<file path="src/rtl/load_writeback_if.sv">
// ============================================================================
// Module      : load_writeback_if
// Description : Result, RAM-read and register-file-write bundle for
//               load_writeback.
// Revision    : 1.0 - initial release
// ============================================================================
`default_nettype none

interface load_writeback_if;
    logic        in_valid;
    logic        in_ready;
    logic [4:0]  in_rd;
    logic [31:0] in_alu;
    logic        in_is_load;
    logic [1:0]  in_size;
    logic        in_unsigned;
    logic        mem_req;
    logic [31:0] mem_addr;
    logic        mem_ack;
    logic [31:0] mem_rdata;
    logic [4:0]  A3;
    logic [31:0] WD3;
    logic        WE3;
    logic        err;

    // Environment side: supplies results and RAM responses.
    modport master (
        output in_valid, in_rd, in_alu, in_is_load, in_size, in_unsigned,
        output mem_ack, mem_rdata,
        input  in_ready, mem_req, mem_addr, A3, WD3, WE3, err
    );

    modport slave (
        input  in_valid, in_rd, in_alu, in_is_load, in_size, in_unsigned,
        input  mem_ack, mem_rdata,
        output in_ready, mem_req, mem_addr, A3, WD3, WE3, err
    );
endinterface

`default_nettype wire

</file>
<file path="src/rtl/load_writeback.sv">
// ============================================================================
// Module      : load_writeback
// Description : Writeback stage: ALU results go straight to the register
//               file, loads fetch a RAM word, extract and extend the lane.
//               Optional macro SUBWORD_LOAD_EN enables byte/half loads.
// Revision    : 1.0 - initial release
// ============================================================================
`default_nettype none

module load_writeback #(
    parameter int MEM_TIMEOUT = 15
) (
    input  wire logic       clk,
    input  wire logic       rst,
    load_writeback_if.slave bus
);

    localparam int CNT_W = (MEM_TIMEOUT > 1) ? $clog2(MEM_TIMEOUT) : 1;

    typedef enum logic [1:0] {
        IDLE     = 2'd0,
        WAIT_MEM = 2'd1,
        WRITE    = 2'd2
    } state_t;

    state_t           state_q, state_d;
    logic [CNT_W-1:0] cnt_q, cnt_d;
    logic             in_ready_q, in_ready_d;
    logic             mem_req_q, mem_req_d;
    logic [31:0]      mem_addr_q, mem_addr_d;
    logic [4:0]       a3_q, a3_d;
    logic [31:0]      wd3_q, wd3_d;
    logic             we3_q, we3_d;
    logic             err_q, err_d;
    logic [4:0]       rd_q, rd_d;

    logic             w_accept;
    logic             w_misaligned;
    logic [31:0]      w_load_data;

`ifdef SUBWORD_LOAD_EN
    logic [1:0]       off_q, off_d;
    logic [1:0]       size_q, size_d;
    logic             uns_q, uns_d;
    logic [7:0]       w_byte;
    logic [15:0]      w_half;

    always_comb begin
        w_misaligned = 1'b0;
        unique case (bus.in_size)
            2'b00:   w_misaligned = 1'b0;
            2'b01:   w_misaligned = bus.in_alu[0];
            default: w_misaligned = |bus.in_alu[1:0];
        endcase
    end

    // Little-endian lane select from the latched byte offset.
    always_comb begin
        w_byte      = 8'(bus.mem_rdata >> {off_q, 3'b000});
        w_half      = 16'(bus.mem_rdata >> {off_q[1], 4'b0000});
        w_load_data = bus.mem_rdata;
        unique case (size_q)
            2'b00:   w_load_data = uns_q ? {24'h0, w_byte} : {{24{w_byte[7]}}, w_byte};
            2'b01:   w_load_data = uns_q ? {16'h0, w_half} : {{16{w_half[15]}}, w_half};
            default: w_load_data = bus.mem_rdata;
        endcase
    end
`else
    logic unused_cfg;
    assign unused_cfg   = ^{bus.in_size, bus.in_unsigned};
    assign w_misaligned = |bus.in_alu[1:0];
    assign w_load_data  = bus.mem_rdata;
`endif

    assign w_accept = bus.in_valid && in_ready_q;

    always_comb begin
        state_d    = state_q;
        cnt_d      = cnt_q;
        mem_req_d  = mem_req_q;
        mem_addr_d = mem_addr_q;
        a3_d       = a3_q;
        wd3_d      = wd3_q;
        we3_d      = 1'b0;
        err_d      = 1'b0;
        rd_d       = rd_q;
`ifdef SUBWORD_LOAD_EN
        off_d      = off_q;
        size_d     = size_q;
        uns_d      = uns_q;
`endif
        unique case (state_q)
            IDLE, WRITE: begin
                state_d = IDLE;
                if (w_accept) begin
                    if (!bus.in_is_load) begin
                        state_d = WRITE;
                        a3_d    = bus.in_rd;
                        wd3_d   = bus.in_alu;
                        we3_d   = (bus.in_rd != 5'd0);
                    end else if (w_misaligned) begin
                        err_d   = 1'b1;
                    end else begin
                        state_d    = WAIT_MEM;
                        cnt_d      = '0;
                        mem_req_d  = 1'b1;
                        mem_addr_d = {bus.in_alu[31:2], 2'b00};
                        rd_d       = bus.in_rd;
`ifdef SUBWORD_LOAD_EN
                        off_d      = bus.in_alu[1:0];
                        size_d     = bus.in_size;
                        uns_d      = bus.in_unsigned;
`endif
                    end
                end
            end
            WAIT_MEM: begin
                // An ack in the final allowed cycle still completes the load.
                if (bus.mem_ack) begin
                    state_d   = WRITE;
                    mem_req_d = 1'b0;
                    a3_d      = rd_q;
                    wd3_d     = w_load_data;
                    we3_d     = (rd_q != 5'd0);
                end else if (cnt_q == CNT_W'(MEM_TIMEOUT - 1)) begin
                    state_d   = IDLE;
                    mem_req_d = 1'b0;
                    err_d     = 1'b1;
                end else begin
                    cnt_d     = cnt_q + 1'b1;
                end
            end
            default: state_d = IDLE;
        endcase
        in_ready_d = (state_d != WAIT_MEM);
    end

    always_ff @(posedge clk) begin
        if (rst) begin
            state_q    <= IDLE;
            cnt_q      <= '0;
            in_ready_q <= 1'b1;
            mem_req_q  <= 1'b0;
            mem_addr_q <= '0;
            a3_q       <= '0;
            wd3_q      <= '0;
            we3_q      <= 1'b0;
            err_q      <= 1'b0;
            rd_q       <= '0;
`ifdef SUBWORD_LOAD_EN
            off_q      <= '0;
            size_q     <= '0;
            uns_q      <= 1'b0;
`endif
        end else begin
            state_q    <= state_d;
            cnt_q      <= cnt_d;
            in_ready_q <= in_ready_d;
            mem_req_q  <= mem_req_d;
            mem_addr_q <= mem_addr_d;
            a3_q       <= a3_d;
            wd3_q      <= wd3_d;
            we3_q      <= we3_d;
            err_q      <= err_d;
            rd_q       <= rd_d;
`ifdef SUBWORD_LOAD_EN
            off_q      <= off_d;
            size_q     <= size_d;
            uns_q      <= uns_d;
`endif
        end
    end

    assign bus.in_ready = in_ready_q;
    assign bus.mem_req  = mem_req_q;
    assign bus.mem_addr = mem_addr_q;
    assign bus.A3       = a3_q;
    assign bus.WD3      = wd3_q;
    assign bus.WE3      = we3_q;
    assign bus.err      = err_q;

endmodule

`default_nettype wire

</file>
<file path="src/flat_wrapper.sv">
// flat-port wrapper written by rule: the top's interface ports become plain ports
module load_writeback_flat 
#(
    parameter int MEM_TIMEOUT = 15
)
  (clk, rst, bus_in_valid, bus_in_rd, bus_in_alu, bus_in_is_load, bus_in_size, bus_in_unsigned, bus_mem_ack, bus_mem_rdata, bus_in_ready, bus_mem_req, bus_mem_addr, bus_A3, bus_WD3, bus_WE3, bus_err);
  load_writeback_if bus_i ();
  input  wire logic clk;
  input  wire logic rst;
  input wire logic [$bits(bus_i.in_valid)-1:0] bus_in_valid;
  input wire logic [$bits(bus_i.in_rd)-1:0] bus_in_rd;
  input wire logic [$bits(bus_i.in_alu)-1:0] bus_in_alu;
  input wire logic [$bits(bus_i.in_is_load)-1:0] bus_in_is_load;
  input wire logic [$bits(bus_i.in_size)-1:0] bus_in_size;
  input wire logic [$bits(bus_i.in_unsigned)-1:0] bus_in_unsigned;
  input wire logic [$bits(bus_i.mem_ack)-1:0] bus_mem_ack;
  input wire logic [$bits(bus_i.mem_rdata)-1:0] bus_mem_rdata;
  output wire logic [$bits(bus_i.in_ready)-1:0] bus_in_ready;
  output wire logic [$bits(bus_i.mem_req)-1:0] bus_mem_req;
  output wire logic [$bits(bus_i.mem_addr)-1:0] bus_mem_addr;
  output wire logic [$bits(bus_i.A3)-1:0] bus_A3;
  output wire logic [$bits(bus_i.WD3)-1:0] bus_WD3;
  output wire logic [$bits(bus_i.WE3)-1:0] bus_WE3;
  output wire logic [$bits(bus_i.err)-1:0] bus_err;
  assign bus_i.in_valid = bus_in_valid;
  assign bus_i.in_rd = bus_in_rd;
  assign bus_i.in_alu = bus_in_alu;
  assign bus_i.in_is_load = bus_in_is_load;
  assign bus_i.in_size = bus_in_size;
  assign bus_i.in_unsigned = bus_in_unsigned;
  assign bus_i.mem_ack = bus_mem_ack;
  assign bus_i.mem_rdata = bus_mem_rdata;
  assign bus_in_ready = bus_i.in_ready;
  assign bus_mem_req = bus_i.mem_req;
  assign bus_mem_addr = bus_i.mem_addr;
  assign bus_A3 = bus_i.A3;
  assign bus_WD3 = bus_i.WD3;
  assign bus_WE3 = bus_i.WE3;
  assign bus_err = bus_i.err;
  load_writeback #(.MEM_TIMEOUT(MEM_TIMEOUT)) u_core (.clk(clk), .rst(rst), .bus(bus_i));
endmodule
</file>
<file path="config.mk">
export PLATFORM = ihp-sg13g2
export DESIGN_NAME = load_writeback_flat
export DESIGN_NICKNAME = d
export VERILOG_FILES = /design/src/rtl/load_writeback_if.sv /design/src/rtl/load_writeback.sv /design/src/flat_wrapper.sv
export SDC_FILE = /design/constraint.sdc
export NUM_CORES = 1
export LEC_CHECK = 0
export BUFFER_PORTS_ARGS = -buffer_cell sg13g2_buf_2
export CAP_MARGIN = 20
export CORE_UTILIZATION = 55
export CTS_CLUSTER_DIAMETER = 80
export DETAILED_ROUTE_END_ITERATION = 8
export MAX_ROUTING_LAYER = Metal4
export PLACE_DENSITY = 0.87
export SYNTH_ARGS = -nofsm -noshare
export SYNTH_HDL_FRONTEND = slang
export SYNTH_SLANG_ARGS = --single-unit
</file>
<file path="constraint.sdc">
create_clock -name clk -period 2.95 [get_ports clk]
set_clock_uncertainty 0.05 [all_clocks]
set_input_delay 0 -clock clk [delete_from_list [all_inputs] [get_ports clk]]
set_output_delay 0 -clock clk [all_outputs]
set_load 0.02 [all_outputs]
</file>
==> results of run 1 <==
[metrics by stage]
step | utilization | total power [mW] | std cells
after global routing | 0.833 | 2.68 | 763
after global placement | 0.699 | 1.81 | 654
after floorplan | - | 1.72 | 502
final | 0.833 | 2.60 | 763
after detailed placement | 0.699 | 1.82 | 654
after CTS | 0.833 | 2.60 | 763
[cell usage in the layout, fill, tap and decap left out, drive strengths merged, types with 3 or more instances in the layout]
cell type,netlist,final
buf,32,201
dfrbpq,82,82
tiehi,1,82
nor2,78,78
dlygate4sd3,0,78
nand2,71,71
nor3,38,38
mux2,37,37
a21oi,35,35
inv,5,19
nand2b,7,7
o21ai,6,6
nand3,5,5
a221oi,5,5
nor2b,5,5
nor4,3,3
[metal layers]
metal,global-route usage,vias to the layer above
Metal5,-,-
Metal4,0.00389,0
Metal3,0.152,158
Metal2,0.322,1867
Metal1,-,2063
[state kept, by name, summed over array words and instances (netlist names)]
register / count
u_core.bus.WD3: 32
u_core.bus.in_ready: 1
u_core.rd_q: 5
u_core.state_q: 2
u_core.bus.WE3: 1
u_core.bus.A3: 5
u_core.bus.mem_addr: 30
u_core.bus.mem_req: 1
u_core.bus.err: 1
u_core.cnt_q: 4
[cell type report]
type | instances | area, µm²
Fill cell | 469 | 2170
Tie cell | 84 | 610
Timing Repair Buffer | 262 | 2870
Multi-Input combinational cell | 299 | 2850
Clock buffer | 17 | 392
Clock inverter | 14 | 76.2
Inverter | 5 | 27.2
Sequential cell | 82 | 4020
[synthesized netlist by cell type]
cell,number
a21oi_1,35
buf_1,12
a21o_2,1
and2_1,2
tiehi,1
nor4_1,2
a221oi_1,5
or4_1,1
mux2_1,37
dfrbpq_1,82
buf_2,6
nand2b_1,7
buf_4,7
nor4_2,1
tielo,1
nand2_1,71
nand3_1,5
nor2b_2,1
o21ai_1,6
nand3b_1,2
nor2_1,78
nor3_1,38
a22oi_1,1
inv_1,5
nor2b_1,4
buf_8,7
nand4_1,2
[worst max-delay path, stage by stage, from the launching register on]
cell	delay, ns
dfrbpq_1	0.25
nor2b_1	0.16
buf_1	0.25
buf_1	0.27
buf_1	0.24
buf_1	0.26
mux2_1	0.21
nor2_1	0.07
nor3_1	0.06
[logic make-up after synthesis]
kind of cell | after synthesis | synth area share
compound gates | 48 | 0.0642
buf+inv | 37 | 0.0595
flops | 82 | 0.549
mux | 37 | 0.0918
other cells | 2 | 0.00198
simple gates | 214 | 0.233
[power by group through the flow]
stage / clock network (mW) / logic, mW / registers [mW]
final: 0.723 / 0.295 / 1.58
after global routing: 0.782 / 0.320 / 1.58
after CTS: 0.731 / 0.288 / 1.58
after detailed placement: 0 / 0.225 / 1.59
after global placement: 0 / 0.219 / 1.59
after floorplan: 0 / 0.108 / 1.62
[final timing paths]
kind	startpoint	endpoint	slack, ns	cells past startpoint
setup / recovery	u_core.state_q[0]	u_core.bus.WD3[19]	1.02	8
setup reg to reg	u_core.state_q[0]	u_core.bus.WD3[19]	1.02	8
hold reg to reg	u_core.bus.mem_addr[11]	u_core.bus.mem_addr[11]	0.25	2
hold / removal	bus_in_is_load	u_core.bus.A3[4]	0.04	4
==> results.py, run 1 <==
metrics = {
    "sta": {
        "tns_ns": 0,
        "slew_violations": 0,
        "worst_slew_pin_slew_ns": 0.427,
        "rsz0062_at_grt": "false",
        "setup_violations": 0,
        "max_freq_ghz": 0.517,
        "min_period_ns": 1.93,
        "fin_crit_sh": 0.656,
        "maxSlewHeadroom": 0.830,
        "finalHoldWorstSlack_ns": 0.0403,
        "drv_fanout": 1,
        "hold_viol": 0,
        "setup_ws_ns": 1.02,
    },
    "pwr": {
        "comb_power_share": 0.114,
        "sequentialPowerShare": 0.608,
        "internal_power_mw": 2.13,
        "power.density_nw_per_um2": 240,
        "p_leak_nw": 227,
        "switching_share": 0.178,
        "peakVddDrop_mv": 3.86,
        "clkPwrFrac": 0.278,
        "p_sw_mw": 0.463,
    },
    "floorplan": {
        "tap_cells": 0,
        "ios": 150,
        "die_x_um": 150,
        "rows": 30,
        "start_util": 0.562,
        "die_height_um": 150,
        "dieArea_um2": 22600,
        "fp.coreArea_um2": 13000,
    },
    "yosys": {
        "yosys_register_bits": 82,
        "yosysSeqAreaShare": 0.549,
        "yosysWarnings": 1,
        "yosysTopAreaCellShare": 0.549,
        "netlist_instances": 420,
        "ys_types": 27,
        "ys_top_cells_by_area": "dfrbpq_1 55%, mux2_1 9.2%, nor2_1 7.7%, nand2_1 7.0%, nor3_1 4.7%",
        "yosys.area.top_type": "dfrbpq_1",
        "synth_area_um2": 7320,
        "syn_area_per_cell_um2": 17.4,
    },
    "placement": {
        "port-buffer-count": 144,
        "hpwlAfterDp_um": 13200,
        "gp_congestion": 0.642,
        "place_ws_ns": 1.05,
        "place_area_um2": 9100,
    },
    "clocking": {
        "clk_pin_slew_ns": 0.03,
        "root_buffer": "buf_4",
        "clockBufferDepth": 2,
        "hold_buffers": 78,
        "cts_setup_buffers": 0,
        "cts_buffers": 17,
        "cts_resized": 0,
        "htreeDepth": 4,
        "cts.sinks": 82,
        "cts_tree": "done",
        "clk_latency_ns": 0.33,
    },
    "grt": {
        "grt_pass1_vias": 4287,
        "grt_pass1_wl_um": 29300,
        "antenna_found_initial": 0,
        "track_usage": 0.159,
        "overflow": 0,
        "grt_max_degree": 17,
    },
    "setup_path": {
        "crit_type": "reg2reg",
        "crit_arrival_ns": 2.09,
        "setup.worst_path.start_class": "flop",
        "critPathMaxFanout": 8,
        "end_kind": "flop",
        "critPathRequiredTime_ns": 3.10,
    },
    "route": {
        "routed_via_density": 5.36,
        "top_layer": "Metal4",
        "ant_nets": 0,
        "drtIter0Drc": 342,
        "drc_errors": 0,
        "routed_wl_um": 18700,
        "wl_per_cell_um": 24.6,
        "route.metal3.wl_um": 7030,
        "wl_metal4_um": 947,
        "wl_metal2_um": 10800,
        "num_vias": 4088,
        "firstDrtPassIters": 4,
    },
    "run_status": {
        "violations": "fanout limit",
        "status": "complete, but fails checks",
    },
    "layout": {
        "area_delta_synth_final_pct": 48.2,
        "antenna_cells": 0,
        "design_area_um2": 10800,
        "nets": 828,
        "drive_gt1_frac": 0.215,
    },
    "hold_path": {
        "hold_class": "in2reg",
    },
    "flow_run": {
        "max_cap_viol_count": 0,
    },
}
No activity file was read; power rests on OpenSTA's default activity.
==> inputs of run 2 (changes only) <==
--- a/config.mk
+++ b/config.mk
@@ -5,13 +5,14 @@
 export SDC_FILE = /design/constraint.sdc
 export NUM_CORES = 1
 export LEC_CHECK = 0
+export ABC_AREA = 1
 export BUFFER_PORTS_ARGS = -buffer_cell sg13g2_buf_2
 export CAP_MARGIN = 20
-export CORE_UTILIZATION = 55
+export CORE_UTILIZATION = 52
 export CTS_CLUSTER_DIAMETER = 80
 export DETAILED_ROUTE_END_ITERATION = 8
 export MAX_ROUTING_LAYER = Metal4
-export PLACE_DENSITY = 0.87
+export PLACE_DENSITY = 0.82
 export SYNTH_ARGS = -nofsm -noshare
 export SYNTH_HDL_FRONTEND = slang
 export SYNTH_SLANG_ARGS = --single-unit
==> constraint.sdc (replaced) <==
create_clock -name clk -period 1.9 [get_ports clk]
set_clock_uncertainty 0.05 [all_clocks]
set_input_delay 0 -clock clk [delete_from_list [all_inputs] [get_ports clk]]
set_output_delay 0 -clock clk [all_outputs]
set_load 0.02 [all_outputs]
==> results.py, run 2 <==
metrics = {
    "yosys": {
        "yosys_register_bits": 82,
        "synth-main-ff-cell": "dfrbpq_1",
        "synth_area_um2": 7500,
        "yosysSeqAreaShare": 0.536,
        "ys_top_cells_by_area": "dfrbpq_1 54%, nand2_1 8.0%, nor2_1 8.0%, nand3_1 4.8%, nor2b_1 4.6%",
        "synth_simple_gate_area_frac": 0.333,
        "synth_commonest_cells": "83 x nand2_1, 83 x nor2_1, 82 x dfrbpq_1",
        "netlist_instances": 475,
        "synth_compound_area_frac": 0.0561,
        "synth_comb_area_leader": "simple AND/OR/NAND/NOR gates",
        "ys_types": 26,
        "synth_xor_area_frac": 0,
        "synthMuxAreaShare": 0,
        "yosysWarnings": 1,
        "yosys.area.top_type": "dfrbpq_1",
        "syn_area_per_cell_um2": 15.8,
        "yosysTopAreaCellShare": 0.536,
    },
    "setup_path": {
        "path_depth": 9,
        "crit_buf_inv": 4,
        "crit_chain": "nand2_2 > inv_8 > nand2_2 > nand2_2 > buf_1 > buf_1 > nand3_1 > dlygate4sd3_1 > nor2b_1",
        "crit_type": "reg2reg",
        "critPathMaxFanout": 8,
        "ff2ff_setup_slack_ns": 0.24,
        "r2r_cells": 9,
        "crit_slowest_cell": "dlygate4sd3_1",
        "setup.worst_path.start_class": "flop",
        "crit_arrival_ns": 1.84,
        "cp_top_family": "buffers and inverters",
        "critPathLaunch": "u_core.state_q[0]",
        "max_stage_delay_ns": 0.39,
        "setup.worst_path.end": "u_core.bus.WD3[0]",
        "r2r-start": "u_core.state_q[0]",
        "r2r_end": "u_core.bus.WD3[0]",
        "critPathRequiredTime_ns": 2.07,
        "end_kind": "flop",
        "crit_top_cell": "nand2_2",
    },
    "pwr": {
        "comb_power_share": 0.115,
        "power.density_nw_per_um2": 369,
        "p_leak_nw": 275,
        "peakVddDrop_mv": 6.16,
        "switching_share": 0.182,
        "sequentialPowerShare": 0.607,
        "clkPwrFrac": 0.278,
        "p_sw_mw": 0.739,
        "internal_power_mw": 3.32,
    },
    "sta": {
        "drv_fanout": 1,
        "min_period_ns": 1.66,
        "max_freq_ghz": 0.601,
        "rsz0062_at_grt": "false",
        "maxSlewHeadroom": 0.901,
        "slew_violations": 0,
        "hold_viol": 0,
        "tns_ns": 0,
        "setup_ws_ns": 0.235,
        "finalHoldWorstSlack_ns": 0.0417,
        "worst_slew_pin_slew_ns": 0.249,
        "setup_violations": 0,
        "fin_crit_sh": 0.876,
    },
    "clocking": {
        "clk_pin_slew_ns": 0.04,
        "cts.sinks": 82,
        "htreeDepth": 4,
        "clockBufferDepth": 2,
        "clk_latency_ns": 0.33,
        "cts_resized": 0,
        "cts_buffers": 17,
        "root_buffer": "buf_4",
        "cts_tree": "done",
    },
    "grt": {
        "grt_pass1_vias": 4399,
        "grt_pass1_wl_um": 30100,
        "grt_max_degree": 17,
        "overflow": 0,
        "antenna_found_initial": 0,
        "track_usage": 0.154,
    },
    "run_status": {
        "violations": "fanout limit",
        "status": "complete, but fails checks",
    },
    "layout": {
        "antenna_cells": 0,
        "most-common-layout-cells": "145 x buf_2, 83 x nand2_1, 83 x nor2_1",
        "nets": 886,
        "largest_reg_flops": 32,
        "regArea_um2": 4020,
        "multi_input_area_um2": 2920,
        "layout_commonest_cell": "buf_2",
        "area_delta_synth_final_pct": 46.7,
        "nFillCells": 582,
        "drive_gt1_frac": 0.222,
    },
    "floorplan": {
        "start_util": 0.536,
        "die_height_um": 155,
        "tap_cells": 0,
        "fp.coreArea_um2": 14000,
        "rows": 31,
        "die_x_um": 155,
        "dieArea_um2": 24100,
        "ios": 150,
    },
    "placement": {
        "hpwlAfterDp_um": 13500,
        "port-buffer-count": 144,
        "gp_congestion": 0.689,
        "place_ws_ns": 0.563,
    },
    "route": {
        "drc_errors": 0,
        "routed_via_density": 5.11,
        "drtIter0Drc": 294,
        "firstDrtPassIters": 4,
        "routed_wl_um": 19200,
        "num_vias": 4198,
        "ant_nets": 0,
        "wl_per_cell_um": 23.4,
    },
    "hold_path": {
        "hold_class": "in2reg",
    },
    "flow_run": {
        "max_cap_viol_count": 0,
    },
}
[run 2: cell count changes in the layout (fill, tap and decap cells not counted), sizes merged, moves of 7 or more]
cell   previous run  this run
nor2b             5        39
buf             201       209
a21oi            35         7
mux2             37         0
nand2            71        87
inv              19        26
nand3             5        40
o21ai             6        38
[run 2: worst register-to-register path, stage by stage, from the launching register on]
cell and delay [ns]:
dfrbpq_1 0.20, nand2_2 0.16, inv_8 0.06, nand2_2 0.07
nand2_2 0.09, buf_1 0.20, buf_1 0.16, nand3_1 0.08
dlygate4sd3_1 0.39, nor2b_1 0.07
[run 2: power by group through the flow]
stage	clock network (mW)	logic, mW	registers [mW]
3_5_place_dp	0	0.359	2.49
2_1_floorplan	0	0.172	2.53
3_3_place_gp	0	0.350	2.49
4_1_cts	1.14	0.454	2.47
6_report	1.13	0.466	2.47
5_1_grt	1.22	0.508	2.47
[run 2: metrics by stage]
| step | power (mW) | area (µm²) | util | cells |
|---|---|---|---|---|
| 2_1_floorplan | 2.70 | 8100 | - | 557 |
| 3_3_place_gp | 2.84 | 9290 | 0.663 | 714 |
| 3_5_place_dp | 2.85 | 9290 | 0.663 | 714 |
| 4_1_cts | 4.07 | 11000 | 0.785 | 821 |
| 5_1_grt | 4.20 | 11000 | 0.785 | 821 |
| 6_report | 4.06 | 11000 | 0.785 | 821 |
[run 2: logic make-up (layout without fill, tap and decap cells)]
kind of cell,after synthesis,in the layout
compound gates,46,46
flops,82,82
other cells,2,84
buf+inv,47,311
simple gates,298,298
[run 2: layer usage]
metal	up-vias	share of wire	GRT usage	wire [µm]
Metal1	2199	-	-	-
Metal2	1864	0.56	0.303	10800
Metal4	0	0.040	0.00286	759
Metal5	-	0	-	0
Metal3	135	0.40	0.154	7690
[run 2: cell type report]
type / instances / share of cell area
clock buffers: 17 / 0.0356
clock inverters: 14 / 0.00693
inverters: 12 / 0.00792
multi-input cells: 344 / 0.266
flip-flops and latches: 82 / 0.365
tie cells: 84 / 0.0554
repair buffers: 268 / 0.263
[run 2: how the worst min path moves through the flow]
stage	cells after the start	start	endpoint	slack, ns
3_3_place_gp	2	rst	u_core.state_q[1]	0.13
5_1_grt	6	bus_in_alu[0]	u_core.bus.mem_addr[19]	0.08
4_1_cts	6	bus_in_alu[0]	u_core.bus.mem_addr[19]	0.03
3_5_place_dp	2	rst	u_core.bus.mem_req	0.14
6_report	6	bus_in_alu[0]	u_core.bus.mem_addr[19]	0.04
2_1_floorplan	2	bus_in_is_load	u_core.bus.err	0.07
[run 2: repair_timing]
action,4_1_cts,5_1_grt
hold endpoints to repair,76,0
hold buffers,76,0
setup buffers,0,0
==> inputs of run 3 (changes only) <==
--- a/config.mk
+++ b/config.mk
@@ -6,8 +6,10 @@
 export NUM_CORES = 1
 export LEC_CHECK = 0
 export ABC_AREA = 1
+export ABC_CLOCK_PERIOD_IN_PS = 1900
 export BUFFER_PORTS_ARGS = -buffer_cell sg13g2_buf_2
 export CAP_MARGIN = 20
+export CORE_ASPECT_RATIO = 1.1
 export CORE_UTILIZATION = 52
 export CTS_CLUSTER_DIAMETER = 80
 export DETAILED_ROUTE_END_ITERATION = 8
==> results.py, run 3 (synthesis gave the netlist of run 2 again) <==
metrics = {
    "setup_path": {
        "r2r_cells": 9,
        "crit_type": "reg2reg",
        "cp_top_family": "buffers and inverters",
        "end_kind": "flop",
        "crit_buf_inv": 4,
        "max_stage_delay_ns": 0.38,
        "crit_chain": "inv_2 > nor2b_2 > nand2_1 > nand2_2 > buf_1 > buf_1 > nand3_1 > nor2b_1 > dlygate4sd3_1",
        "setup.worst_path.start_class": "flop",
        "crit_arrival_ns": 1.93,
        "ff2ff_setup_slack_ns": 0.13,
        "r2r-start": "u_core.state_q[0]",
        "critPathRequiredTime_ns": 2.06,
        "r2r_end": "u_core.bus.WD3[12]",
        "crit_slowest_cell": "dlygate4sd3_1",
        "crit_top_cell": "buf_1",
        "critPathMaxFanout": 8,
    },
    "flow_run": {
        "max_cap_viol_count": 0,
    },
    "route": {
        "route.metal3.wl_um": 7570,
        "ant_nets": 0,
        "num_vias": 4424,
        "firstDrtPassIters": 4,
        "wl_metal2_um": 11400,
        "wl_metal4_um": 1010,
        "top_layer": "Metal4",
        "routed_via_density": 5.31,
        "wl_per_cell_um": 24.0,
        "drtIter0Drc": 281,
        "routed_wl_um": 20000,
        "drc_errors": 0,
    },
    "clocking": {
        "clockBufferDepth": 2,
        "cts_buffers": 17,
        "htreeDepth": 4,
        "cts_resized": 0,
        "clk_pin_slew_ns": 0.03,
        "clk_latency_ns": 0.33,
        "root_buffer": "buf_4",
        "cts.sinks": 82,
        "cts_tree": "done",
    },
    "floorplan": {
        "dieArea_um2": 24100,
        "die_height_um": 161,
        "die_x_um": 150,
        "rows": 32,
        "start_util": 0.543,
        "fp.coreArea_um2": 13800,
        "ios": 150,
        "tap_cells": 0,
    },
    "layout": {
        "regArea_um2": 4020,
        "area_delta_synth_final_pct": 48.8,
        "nFillCells": 537,
        "layout_commonest_cell": "buf_2",
        "multi_input_area_um2": 2920,
        "antenna_cells": 0,
        "design_area_um2": 11200,
        "most-common-layout-cells": "144 x buf_2, 84 x dlygate4sd3_1, 83 x nand2_1, 83 x nor2_1",
        "nets": 898,
        "largest_reg_flops": 32,
        "drive_gt1_frac": 0.217,
    },
    "pwr": {
        "peakVddDrop_mv": 7.22,
        "p_leak_nw": 262,
        "power.density_nw_per_um2": 365,
    },
    "hold_path": {
        "min_from": "bus_in_alu[0]",
        "hold_class": "in2reg",
        "min_to": "u_core.bus.mem_addr[31]",
        "hold_path_depth": 6,
    },
    "sta": {
        "min_period_ns": 1.77,
        "finalHoldWorstSlack_ns": 0.115,
        "slew_violations": 0,
        "worst_slew_pin_slew_ns": 0.339,
        "hold_viol": 0,
        "setup_violations": 0,
        "max_freq_ghz": 0.566,
        "drv_fanout": 1,
        "rsz0062_at_grt": "false",
        "maxSlewHeadroom": 0.865,
        "tns_ns": 0,
        "fin_crit_sh": 0.930,
    },
    "run_status": {
        "violations": "fanout limit",
        "status": "complete, but fails checks",
    },
    "grt": {
        "grt_pass1_vias": 4406,
        "track_usage": 0.156,
        "grt_pass1_wl_um": 30500,
        "overflow": 0,
        "antenna_found_initial": 0,
        "grt_max_degree": 17,
    },
    "placement": {
        "hpwlAfterDp_um": 13800,
        "port-buffer-count": 144,
        "place_area_um2": 9320,
        "gp_congestion": 0.684,
    },
}
-- run 3: how the worst max path moves through the flow --
stage / from / to / slack [ns] / cells past startpoint
6_report: u_core.state_q[0] / u_core.bus.WD3[12] / 0.13 / 9
5_1_grt: u_core.state_q[0] / u_core.bus.WD3[12] / 0.02 / 9
4_1_cts: u_core.state_q[0] / u_core.bus.WD3[11] / 0.24 / 9
3_5_place_dp: u_core.state_q[0] / u_core.bus.mem_addr[22] / 0.49 / 8
3_3_place_gp: u_core.state_q[0] / u_core.bus.mem_addr[18] / 0.54 / 8
2_1_floorplan: u_core.bus.in_ready / u_core.bus.mem_addr[10] / 0.93 / 8
-- run 3: metal layers --
metal,GRT usage,vias up
Metal2,0.315,2031
Metal4,0.00502,0
Metal3,0.149,171
Metal1,-,2222
Metal5,-,-
-- run 3: final cells by class --
cell class / instances / share of cell area
Clock buffer: 17 / 0.0351
Clock inverter: 14 / 0.00683
Inverter: 12 / 0.00780
Multi-Input combinational cell: 344 / 0.262
Sequential cell: 82 / 0.360
Tie cell: 84 / 0.0546
Timing Repair Buffer: 280 / 0.274
-- run 3: report_power, final --
group	total [mW]	internal [mW]	switching [mW]
clock network	1.13	0.656	0.470
logic	0.484	0.241	0.243
registers	2.47	2.44	0.0302
total	4.08	3.33	0.744
-- run 3: worst min-delay path, cell delays in order --
cell	delay, ns
buf_2	0.06
nor2_1	0.05
nand3_1	0.15
inv_4	0.09
nor2_1	0.07
nor3_1	0.04
-- run 3: timing repair --
| action | 4_1_cts | 5_1_grt |
|---|---|---|
| hold buffers | 84 | 0 |
| setup buffers | 0 | 0 |
| hold endpoints to repair | 76 | 0 |
-- run 3: metrics by stage --
step / worst slack (ns) / instances / util / power [mW]
6_report: 0.132 / 833 / 0.808 / 4.08
5_1_grt: 0.0237 / 833 / 0.808 / 4.21
3_3_place_gp: 0.536 / 718 / 0.674 / 2.84
3_5_place_dp: 0.487 / 718 / 0.674 / 2.85
2_1_floorplan: 0.930 / 557 / - / 2.70
4_1_cts: 0.240 / 833 / 0.808 / 4.08
